`config.mk`:
```
export PLATFORM = asap7
export DESIGN_NAME = ex_mem_flag_stage
export DESIGN_NICKNAME = d
export VERILOG_FILES = /design/src/rtl/ex_mem_flag_stage.sv
export SDC_FILE = /design/constraint.sdc
export NUM_CORES = 1
export LEC_CHECK = 0
export ABC_AREA = 1
export BUFFER_PORTS_ARGS = -buffer_cell BUFx4_ASAP7_75t_R
export CORE_ASPECT_RATIO = 0.9
export CORE_UTILIZATION = 48
export CORNER = TC
export DETAILED_ROUTE_END_ITERATION = 12
export PLACE_DENSITY = 0.88
export SKIP_CTS_REPAIR_TIMING = 1
export SLEW_MARGIN = 0
export SYNTH_ARGS = -nofsm -noshare
export SYNTH_HDL_FRONTEND = slang
export SYNTH_SLANG_ARGS = --single-unit
export TNS_END_PERCENT = 1
```
`constraint.sdc`:
```
# times in ps, capacitances in fF
create_clock -name clk -period 200 [get_ports clk]
set_clock_uncertainty 20 [all_clocks]
set_input_delay 30 -clock clk [delete_from_list [all_inputs] [get_ports clk]]
set_output_delay 30 -clock clk [all_outputs]
set_load 2 [all_outputs]
```
`src/rtl/ex_mem_flag_stage.sv`:
```
// ex_mem_flag_stage
//   EX/MEM pipeline register sitting directly behind the 16-bit ALU. It also
//   owns the architectural flag register {N,V,Z} and resolves conditional
//   branches against it, producing a registered redirect for the PC logic.
//
// Ports
//   clk, rst_n            clock, synchronous active-low reset
//   stall                 hold every register in this stage
//   flush                 turn the incoming instruction into a bubble
//   ex_*                  instruction and control at the ALU output
//   mem_*                 registered instruction and control for the MEM stage
//   flags_q               flag register {N,V,Z}
//   br_taken, br_target   registered branch redirect (one-cycle pulse)
module ex_mem_flag_stage #(
  parameter int unsigned DATA_W   = 16,
  parameter int unsigned REG_W    = 4,
  parameter logic [2:0]  FLAG_RST = 3'b000
) (
  input  logic              clk,
  input  logic              rst_n,
  input  logic              stall,
  input  logic              flush,
  input  logic              ex_valid,
  input  logic [3:0]        ex_ALUop,
  input  logic [DATA_W-1:0] ex_result,
  input  logic [2:0]        ex_flags,
  input  logic              ex_br,
  input  logic [2:0]        ex_cond,
  input  logic [DATA_W-1:0] ex_br_target,
  input  logic [REG_W-1:0]  ex_rd,
  input  logic              ex_we,
  input  logic              ex_mem_re,
  input  logic              ex_mem_we,
  input  logic [DATA_W-1:0] ex_store_data,
  output logic              mem_valid,
  output logic [DATA_W-1:0] mem_result,
  output logic [REG_W-1:0]  mem_rd,
  output logic              mem_we,
  output logic              mem_mem_re,
  output logic              mem_mem_we,
  output logic [DATA_W-1:0] mem_store_data,
  output logic [2:0]        flags_q,
  output logic              br_taken,
  output logic [DATA_W-1:0] br_target
);

  localparam logic [3:0] OP_ADD = 4'h0;
  localparam logic [3:0] OP_SUB = 4'h2;
  localparam logic [3:0] OP_AND = 4'h3;
  localparam logic [3:0] OP_NOR = 4'h4;
  localparam logic [3:0] OP_SLL = 4'h5;
  localparam logic [3:0] OP_SRL = 4'h6;
  localparam logic [3:0] OP_SRA = 4'h7;

  // Branch condition against flags f = {N,V,Z}.
  function automatic logic cond_true(input logic [2:0] cond, input logic [2:0] f);
    logic n, v, z;
    n = f[2];
    v = f[1];
    z = f[0];
    case (cond)
      3'b000:  cond_true = ~z;
      3'b001:  cond_true = z;
      3'b010:  cond_true = ~z & ~n;
      3'b011:  cond_true = n;
      3'b100:  cond_true = ~n;
      3'b101:  cond_true = n | z;
      3'b110:  cond_true = v;
      default: cond_true = 1'b1;
    endcase
  endfunction

  // Next flag value for a captured non-branch instruction.
  function automatic logic [2:0] next_flags(input logic [3:0] op,
                                            input logic [2:0] cur,
                                            input logic [2:0] alu);
    case (op)
      OP_ADD, OP_SUB:                         next_flags = alu;
      OP_AND, OP_NOR, OP_SLL, OP_SRL, OP_SRA: next_flags = {cur[2:1], alu[0]};
      default:                                next_flags = cur;
    endcase
  endfunction

  logic capture;
  assign capture = ex_valid & ~flush;

  // EX -> MEM boundary
  always_ff @(posedge clk) begin
    if (!rst_n) begin
      mem_valid      <= 1'b0;
      mem_result     <= '0;
      mem_rd         <= '0;
      mem_we         <= 1'b0;
      mem_mem_re     <= 1'b0;
      mem_mem_we     <= 1'b0;
      mem_store_data <= '0;
      flags_q        <= FLAG_RST;
      br_taken       <= 1'b0;
      br_target      <= '0;
    end else if (!stall) begin
      if (!capture) begin
        // Bubble: clear valid and enables, data fields simply hold.
        mem_valid  <= 1'b0;
        mem_we     <= 1'b0;
        mem_mem_re <= 1'b0;
        mem_mem_we <= 1'b0;
        br_taken   <= 1'b0;
      end else begin
        mem_valid      <= 1'b1;
        mem_result     <= ex_result;
        mem_rd         <= ex_rd;
        mem_we         <= ex_we;
        mem_mem_re     <= ex_mem_re;
        mem_mem_we     <= ex_mem_we;
        mem_store_data <= ex_store_data;
        // Branches read flags_q as left by older instructions and never write it.
        br_taken       <= ex_br & cond_true(ex_cond, flags_q);
        if (ex_br) begin
          br_target <= ex_br_target;
        end else begin
          flags_q <= next_flags(ex_ALUop, flags_q, ex_flags);
        end
      end
    end
  end

endmodule
```
=== Word-level counts from Yosys, hierarchy flattened ===
Index checks and enable logic that the tools add are counted.

* Flip-flop bits (word level): 60

* Equality and inequality tests: 12
* Multiplexer cells: 10
* Bitwise operators: 10
* Reduce and logical (&&, ||, !) cells: 9

{| class="wikitable"
|+ Operator list
! cell !! count
|-
| == test 4 x 3 -> 1 bit, second input constant || 4
|-
| == test 3 bit, second input constant || 3
|-
| == test 4 x 2 -> 1 bit, second input constant || 2
|-
| 2-to-1 mux 1 bit || 8
|-
| one-hot mux 1 bit (7 select lines) || 1
|-
| == test 3 x 2 -> 1 bit, second input constant || 2
|-
| inverter 1 bit || 6
|-
| one-hot mux 3 bit (2 select lines) || 1
|-
| AND reduction 5 bit || 1
|-
| OR reduction 5 bit || 1
|-
| zero test 4 bit || 1
|-
| AND reduction 4 bit || 1
|-
| AND 1 bit || 3
|-
| == test 3 x 1 -> 1 bit, second input constant || 1
|-
| zero test 3 bit || 1
|-
| AND reduction 3 bit || 1
|-
| AND reduction 2 bit || 1
|-
| nonzero test 2 bit || 1
|-
| OR reduction 2 bit || 1
|-
| OR 1 bit || 1
|}

=== Logic depth before layout (Yosys ltp) ===
Gate-level depths: netlist of run 1.

* Depth in word-level cells: 8
* Mapped depth: 7

=== Least setup slack after synthesis of run 1 ===
No wires, ideal clock.

* Path type: reg2reg
* From: register flags_q[2]
* To: register br_taken
* Setup time: 21.3 ps
* Data arrival time: 150.0 ps
* Required time: 158.7 ps
* Path slack: 8.8 ps
* Stages on the path, launching flop included: 7
* Cell sequence: DFFHQNx1 > INVx1 > OAI21x1 > NOR2x1 > OAI21x1 > NAND2x1 > AOI21x1

* Cells in the longest elaborated chain, start to end: 8
* Elaborated cells on any way between the ends: 9
* Those cells by class: mux (5); bitwise (4)

{| class="wikitable"
|+ Ends and longest elaborated chain
! element !! RTL line !! text
|-
| start, declared || 42 || <nowiki>output logic [2:0] flags_q,</nowiki>
|-
| start signal, assigned || 121 || <nowiki>flags_q <= next_flags(ex_ALUop, flags_q, ex_flags);</nowiki>
|-
| inverter 1 bit || 64, 66 ||
|-
| AND 1 bit || 64 || <nowiki>3'b010: cond_true = ~z & ~n;</nowiki>
|-
| one-hot mux 1 bit (7 select lines) (*) || 61 || <nowiki>case (cond)</nowiki>
|-
| 2-to-1 mux 1 bit (*) || 101 || <nowiki>if (!capture) begin</nowiki>
|-
| 2-to-1 mux 1 bit (*) || 100 || <nowiki>end else if (!stall) begin</nowiki>
|-
| 2-to-1 mux 1 bit (*) || 89 || <nowiki>if (!rst_n) begin</nowiki>
|-
| AND 1 bit (*) || 117 || <nowiki>br_taken <= ex_br & cond_true(ex_cond, flags_q);</nowiki>
|-
| 2-to-1 mux 1 bit (*) || 101 ||
|-
| end signal, assigned || 117 ||
|-
| end, declared || 43 || <nowiki>output logic br_taken,</nowiki>
|}

Mark *: on every way between the ends. The rest lies on a longest branch, timed or not. The select of a mux whose other input is x is not followed.
A chain may end at the register's enable or synchronous reset.

=== Final worst setup path of run 1 ===
* From: register flags_q[0]
* To: output port flags_q[0]

No word-level cell between the ends.

==> results of run 1 <==
==> path summary, 6_finish.rpt <==
check	start	to	slack (ps)	depth (start not counted)
hold reg to reg	mem_result[5]	mem_result[5]	48	2
setup / recovery	flags_q[0]	flags_q[0]	-16	2
setup reg to reg	flags_q[0]	br_taken	-10	7
hold / removal	ex_result[11]	mem_result[11]	6	4
==> metal layers <==
| layer | wire length [um] | GRT usage | vias up |
|---|---|---|---|
| M1 | - | - | 1394 |
| M2 | 369 | 0.190 | 1780 |
| M3 | 511 | 0.141 | 257 |
| M4 | 131 | 0.0604 | 64 |
| M5 | 51 | 0.0422 | 0 |
| M6 | 0 | 0 | 0 |
| M7 | 0 | 0 | - |
==> layout make-up <==
class	count	area [um2]
clock inverter	1	0.0729
fill	257	11.6
sequential	60	17.5
inverter	68	3.13
multi-input combinational	140	14.9
tap	60	1.75
clock buffer	14	1.82
timing repair buffer	252	24.0
==> power groups by stage <==
| stage | clock [mW] | sequential (mW) | combinational (mW) |
|---|---|---|---|
| after floorplan | 0 | 0.393 | 0.0747 |
| after global placement | 0 | 0.394 | 0.145 |
| after detailed placement | 0 | 0.394 | 0.146 |
| after CTS | 0.299 | 0.378 | 0.147 |
| after global routing | 0.312 | 0.379 | 0.193 |
| final | 0.300 | 0.379 | 0.186 |
==> kinds of logic after synthesis <==
group	synth area share
flops	0.472
simple gates	0.0551
compound gates	0.348
buf+inv	0.125
==> placed cells by master, fill, tap and decap left out, types with 4 or more instances in the layout <==
| cell type | netlist | layout |
|---|---|---|
| INVx2 | 3 | 11 |
| AOI21x1 | 24 | 24 |
| OA21x2 | 89 | 89 |
| NAND3x1 | 4 | 4 |
| BUFx4f | 1 | 53 |
| BUFx3 | 3 | 20 |
| BUFx6f | 4 | 14 |
| AND2x2 | 4 | 4 |
| BUFx4 | 0 | 70 |
| BUFx2 | 9 | 105 |
| DFFHQNx1 | 60 | 60 |
| INVx1 | 65 | 57 |
==> metrics by stage <==
step / std cells / instance area, um2 / hold WS (ps) / TNS [ps]
floorplan: 285 / 37.1 / 20.0 / 0
global route: 595 / 63.2 / 1.22 / -799
CTS: 487 / 53.9 / -29.4 / -677
detailed placement: 472 / 52.0 / 44.9 / -563
global placement: 472 / 52.0 / 44.8 / -463
finish: 595 / 63.2 / 6.02 / -286
==> worst register-to-register path, delay by kind of cell (launching register included) <==
family,cells,stage delay (ps)
AOI/OAI and AO/OA,4,52
buffers and inverters,2,46
DFF,1,67
and+or+nand+nor,1,12
==> registers in the layout, indices dropped and copies added (netlist names), 3 cells and up <==
register / cells
br_target: 16
flags_q: 3
mem_rd: 4
mem_result: 16
mem_store_data: 16
==> run metrics, run 1 <==
share of post-route cells with drive strength above 1=0.699; chip width=11.3 um; Sequential Power Share=0.438; I/O pin cnt=approximately 130; clock buffer depth=2; Synth Net Count=356; failing checks=negative setup slack; unrepaired setup endpoints after global routing=yes; num rows=30; pin count of the biggest net entering global routing=36; critical path arrival=about 170 ps; total congestion overflow=0; Ys Warns=1; Antenna Violating Nets Remaining=0; Avg WL per Cell=~1.8 um; cell-internal power=about 660 uW; Max Transition Viols Final=0; CP max stage cell=DFFHQNx1; Clock Power Share=0.347; Comb power frac=0.215; Tcrit/Tclk final=1.08; DRC Markers=0; root buffer cell=BUFx2; syn avg cell area=0.130 um2; Yosys reg bits=60; initial core utilization=0.496; CTS tree=built; post-synth top area cell=DFFHQNx1; status=finished with violations; worst min path class=input port to flop; Buf/Inv on CP=2; top-count cell post-synth=OA21x2; setup ws final=-16.4 ps; Die ar.=116 um2; CP max FO=3; All-Layer GR Usage=0.0867; top_reg_cell synth=DFFHQNx1; DP Worst Slack=-17.3 ps; Die Y=10.3 um; vias per cell=5.87; crit path time final=approximately 220 ps; clock sinks=60; Nets=around 600; port bufs=130; switch share=0.241; Synth area leaders=DFFHQNx1, OA21x2, INVx1; CP Launch Type=flop; vias in the first global route=2,831; worst skew pair latency=between 60 and 70 ps; maximum vdd drop=~5200 uV; Finished Core Util=0.845; CP endpoint kind=output port; GP Congestion=0.531; Critical Path RT=150 ps; slew of the pin with the lowest slew margin=58.6 ps; cts bufs inserted=9; drt first pass iters=2; Static Leakage=70.0 nW; Total Routed Length=approximately 1100 um; post-synth cell types=19; PwrDens=13,700 mW/mm2; Post-synth top cells=OA21x2, INVx1, DFFHQNx1, AOI21x1, BUFx2; Cells after Synth=~290; ys async rst share=0; # H-tree levels=3; Core Area=roughly 75 um2; diodes inserted=0; setup violators final=slightly above 50; crit path cell chain=INVx1, BUFx4f; Seq/Total Area, Yosys=0.472; max_cap viols=0; first-pass GRT wire length=roughly 1300 um; DR iter-0 viols=104; Final Hold Fails=0; DP HPWL=646 um; vias=3,495; area grow syn2layout=70.5%; Fmax achieved=4.62 GHz; CP max stage delay=67 ps; slew margin rel.=0.817; Worst-path clk slew=33 ps; PnR Total Power=865 uW; WS Path Type=flop to output port; Mapped Area=37.1 um2; switching power total=between 200 and 250 uW; Synth top area share=0.472; crit-path leading delay family=flip-flops
No activity file was read; power rests on OpenSTA's default activity.
==> inputs of run 2 (changes only) <==
==> constraint.sdc (replaced) <==
# times in ps, capacitances in fF
create_clock -name clk -period 200 [get_ports clk]
set_clock_uncertainty 20 [all_clocks]
set_input_delay 10 -clock clk [delete_from_list [all_inputs] [get_ports clk]]
set_output_delay 10 -clock clk [all_outputs]
set_load 2 [all_outputs]
==> run metrics, run 2 (synthesis results as in run 1) <==
DP HPWL=646 um (about the same); footprint of the multi-input gates=14.9 um2 (unchanged); Final Non-Filler Cells=591 (was 595); chip width=11.3 um (unchanged); clock buffer depth=2 (unchanged); Final Hold Fails=31 (was 0); Placement Cell Area=51.7 um2 (was 52.0 um2); DRC Markers=0 (unchanged); status=finished with violations (unchanged); Setup crit end=br_taken (was flags_q[0]); max_cap viols=0 (unchanged); DR iter-0 viols=63 (was 104); slew margin rel.=0.820 (was 0.817); placed cells=468 (was 472); port bufs=130 (unchanged); vias in the first global route=2,830 (was 2,831); Static Leakage=66.7 nW (was 70.0 nW); Antenna Violating Nets Remaining=0 (unchanged); initial core utilization=0.496 (unchanged); FILL cells=301 (was 257); Fmax achieved=4.87 GHz (was 4.62 GHz); CP max FO=3 (unchanged); first-pass GRT wire length=1310 um (was 1300 um); cts bufs inserted=9 (unchanged); WS Path Type=flop to flop (was flop to output port); setup ws final=-5.45 ps (was -16.4 ps); beginning of the critical path=flags_q[2] (was flags_q[0]); Nets=598 (was 602); maximum vdd drop=5630 uV (was 5190 uV); Avg WL per Cell=1.82 um (was 1.79 um); clock sinks=60 (unchanged); CP endpoint kind=flop (was output port); # H-tree levels=3 (unchanged); drt first pass iters=4 (was 2); Finished Core Util=0.823 (was 0.845); vias per cell=5.92 (was 5.87); I/O pin cnt=131 (unchanged); hold slack=-33.5 ps (was 6.02 ps); FF-to-FF setup slack=-5 ps (was -10 ps); root buffer cell=BUFx2 (unchanged); CTS tree=built (unchanged); r2r startpoint=flags_q[2] (was flags_q[0]); most frequent cells in the layout=BUFx4, BUFx2, OA21x2 (was BUFx2, OA21x2, BUFx4); worst skew pair latency=62 ps (was 61 ps); register area=17.5 um2 (unchanged); pin count of the biggest net entering global routing=36 (unchanged); crit path time final=205 ps (was 216 ps); Tcrit/Tclk final=1.03 (was 1.08); CP Launch Type=flop (unchanged); Worst-path clk slew=33 ps (about the same); Final Cell Area=61.6 um2 (was 63.2 um2); diodes inserted=0 (unchanged); critical path arrival=237 ps (was 166 ps); biggest regs=br_target: 16 flops, mem_result: 16 flops, mem_store_data: 16 flops (unchanged); Die Y=10.3 um (unchanged); Max Transition Viols Final=0 (unchanged); share of post-route cells with drive strength above 1=0.684 (was 0.699); worst r2r path cells=7 (unchanged); worst min path class=input port to flop (unchanged); PwrDens=13,500 mW/mm2 (was 13,700 mW/mm2); All-Layer GR Usage=0.0885 (was 0.0867); setup tns final=-9.70 ps (was -286 ps); num rows=30 (unchanged); vias=3,501 (was 3,495); failing checks=negative hold slack, negative setup slack (was negative setup slack); DP Worst Slack=0.405 ps (was -17.3 ps); setup violators final=3 (was 51); area grow syn2layout=66.1% (was 70.5%); Total Routed Length=1080 um (was 1060 um); end of the worst register-to-register path=br_taken (unchanged); commonest non-fill, non-tap cell in the layout=BUFx4 (was BUFx2); Core Area=74.8 um2 (unchanged); PnR Total Power=831 uW (was 865 uW); slew of the pin with the lowest slew margin=57.5 ps (was 58.6 ps); GP Congestion=0.543 (was 0.531); total congestion overflow=0 (unchanged); Critical Path RT=231 ps (was 150 ps); Die ar.=116 um2 (unchanged); unrepaired setup endpoints after global routing=yes (unchanged)
==> run 2: layer usage <==
layer	wire length (um)	global-route usage
M7	0	0
M6	0	0
M5	47	0.0340
M4	141	0.0643
M3	514	0.151
M2	371	0.192
==> run 2: cell type report <==
type,instances,area share
well taps,60,0.0284
repair buffers,248,0.368
clock inverters,2,0.00237
flip-flops and latches,60,0.284
inverters,68,0.0493
clock buffers,13,0.0249
multi-input cells,140,0.242
==> run 2: how the worst min path moves through the flow <==
stage                     start           endpoint  slack [ps]  depth (start not counted)
2_1_floorplan             stall           br_taken        0.03                          2
3_3_place_gp    ex_br_target[5]       br_target[5]          25                          2
3_5_place_dp   ex_br_target[12]      br_target[12]          25                          2
4_1_cts         ex_br_target[9]       br_target[9]         -47                          2
5_1_grt        ex_store_data[2]  mem_store_data[2]         -38                          3
6_report       ex_store_data[2]  mem_store_data[2]         -33                          3
==> run 2: critical path, stage by stage, from the launching register on <==
cell	delay, ps
DFFHQNx1	63
INVx2	13
BUFx3	21
OAI21x1	18
NOR2x1	17
OAI21x1	17
NAND2x1	12
AOI21x1	12
==> run 2: report_power, final <==
group | switching (mW) | leakage [nW] | internal, mW | total, mW
logic | 0.0673 | 51.3 | 0.112 | 0.179
clock network | 0.136 | 2.06 | 0.137 | 0.273
registers | 0.00615 | 13.3 | 0.372 | 0.378
total | 0.209 | 66.7 | 0.621 | 0.831
==> inputs of run 3 (changes only) <==
==> constraint.sdc (replaced) <==
# times in ps, capacitances in fF
create_clock -name clk -period 220 [get_ports clk]
set_clock_uncertainty 20 [all_clocks]
set_input_delay 11 -clock clk [delete_from_list [all_inputs] [get_ports clk]]
set_output_delay 11 -clock clk [all_outputs]
set_load 2 [all_outputs]
==> run metrics, run 3 (synthesis results as in run 1) <==
unrepaired setup endpoints after global routing=no (was yes); max_cap viols=0 (unchanged); Finished Core Util=0.814 (was 0.823); vias per cell=5.84 (was 5.92); Tcrit/Tclk final=0.960; Die Y=10.3 um (unchanged); Final Hold Fails=30 (was 31); status=finished with violations (unchanged); slew of the pin with the lowest slew margin=69.0 ps (was 57.5 ps); commonest non-fill, non-tap cell in the layout=BUFx4 (unchanged); DRC Markers=0 (unchanged); maximum vdd drop=5770 uV (was 5630 uV); pin count of the biggest net entering global routing=34 (was 36); All-Layer GR Usage=0.0868 (was 0.0885); DP HPWL=638 um (was 646 um); DP Worst Slack=11.7 ps (was 0.405 ps); PwrDens=12,900 mW/mm2 (was 13,500 mW/mm2); CP endpoint kind=output port (was flop); total congestion overflow=0 (unchanged); Final Cell Area=60.9 um2 (was 61.6 um2); slew margin rel.=0.784 (was 0.820); clock buffer depth=2 (unchanged); Core Area=74.8 um2 (unchanged); diodes inserted=0 (unchanged); clock sinks=60 (unchanged); # H-tree levels=3 (unchanged); share of post-route cells with drive strength above 1=0.679 (was 0.684); CP max stage cell=DFFHQNx1 (unchanged); WL M4=138 um (was 141 um); Buf/Inv on CP=2 (unchanged); Total Routed Length=993 um (was 1080 um); drt first pass iters=2 (was 4); port bufs=130 (unchanged); setup ws final=8.70 ps (was -5.45 ps); Avg WL per Cell=1.70 um (was 1.82 um); first-pass GRT wire length=1290 um (was 1310 um); chip width=11.3 um (unchanged); CP Launch Type=flop (unchanged); Fmax achieved=~4.7 GHz; Max Transition Viols Final=0 (unchanged); crit path time final=211 ps; I/O pin cnt=131 (unchanged); area grow syn2layout=64.3% (was 66.1%); worst skew pair latency=61 ps (was 62 ps); placed cells=465 (was 468); crit path cell chain=INVx1, BUFx4 (was INVx2, BUFx3, OAI21x1, NOR2x1, OAI21x1, NAND2x1, AOI21x1); Static Leakage=65.1 nW (was 66.7 nW); cts bufs inserted=9 (unchanged); WS Path Type=flop to output port (was flop to flop); Final Non-Filler Cells=583 (was 591); biggest regs=br_target: 16 flops, mem_result: 16 flops, mem_store_data: 16 flops (unchanged); DR iter-0 viols=53 (was 63); Die ar.=116 um2 (unchanged); DR WL M3=461 um (was 514 um); root buffer cell=BUFx2 (unchanged); vias=3,403 (was 3,501); num rows=30 (unchanged); CTS tree=built (unchanged); Worst-path clk slew=33 ps (about the same); failing checks=negative hold slack (was negative hold slack, negative setup slack); most frequent cells in the layout=BUFx4, BUFx2, OA21x2 (unchanged); Placement Cell Area=51.4 um2 (was 51.7 um2); M2 WL=346 um (was 371 um); crit-path leading delay family=flip-flops (unchanged); CP max FO=4 (was 3); critical path arrival=180 ps (was 237 ps); worst min path class=input port to flop (unchanged); GP Congestion=0.534 (was 0.543); PnR Total Power=787 uW (was 831 uW); initial core utilization=0.496 (unchanged); Antenna Violating Nets Remaining=0 (unchanged); Critical Path RT=189 ps (was 231 ps); setup violators final=0 (was 3); CP max stage delay=73 ps (was 63 ps); Nets=590 (was 598); vias in the first global route=2,803 (was 2,830); hold slack=-31.4 ps (was -33.5 ps); setup tns final=0 ps (was -9.70 ps)
[run 3: where the power goes]
| part | internal (mW) | leakage [nW] | switching [mW] | total, mW |
|---|---|---|---|---|
| combinational | 0.100 | 49.1 | 0.0594 | 0.160 |
| clock | 0.164 | 2.63 | 0.119 | 0.283 |
| sequential | 0.339 | 13.3 | 0.00569 | 0.344 |
[run 3: tightest hold or removal path, delay by kind of cell]
kind / cells / cell delay (ps)
buf+inv: 1 / 21
compound gates: 2 / 38
[run 3: area by class of cell]
type	count	area (um2)
Inverter	68	3.03
Timing Repair Buffer	240	21.7
Clock inverter	1	0.0729
Fill cell	321	13.9
Clock buffer	14	1.92
Multi-Input combinational cell	140	14.9
Sequential cell	60	17.5
Tap cell	60	1.75
[run 3: path summary, 6_finish.rpt]
| check | startpoint | to | slack [ps] | cells after the start |
|---|---|---|---|---|
| min reg2reg | mem_store_data[5] | mem_store_data[5] | 46 | 2 |
| max reg2reg | flags_q[2] | br_taken | 16 | 7 |
| min | ex_result[1] | mem_result[1] | -31 | 3 |
| max | flags_q[0] | flags_q[0] | 9 | 2 |
[run 3: per-layer routing]
metal  GRT usage  share of wire  vias up
M1             -              -     1370
M2         0.191           0.35     1723
M3         0.142           0.46      248
M4        0.0583           0.14       62
M5        0.0425          0.046        0
M6             0              0        0
M7             0              0        -
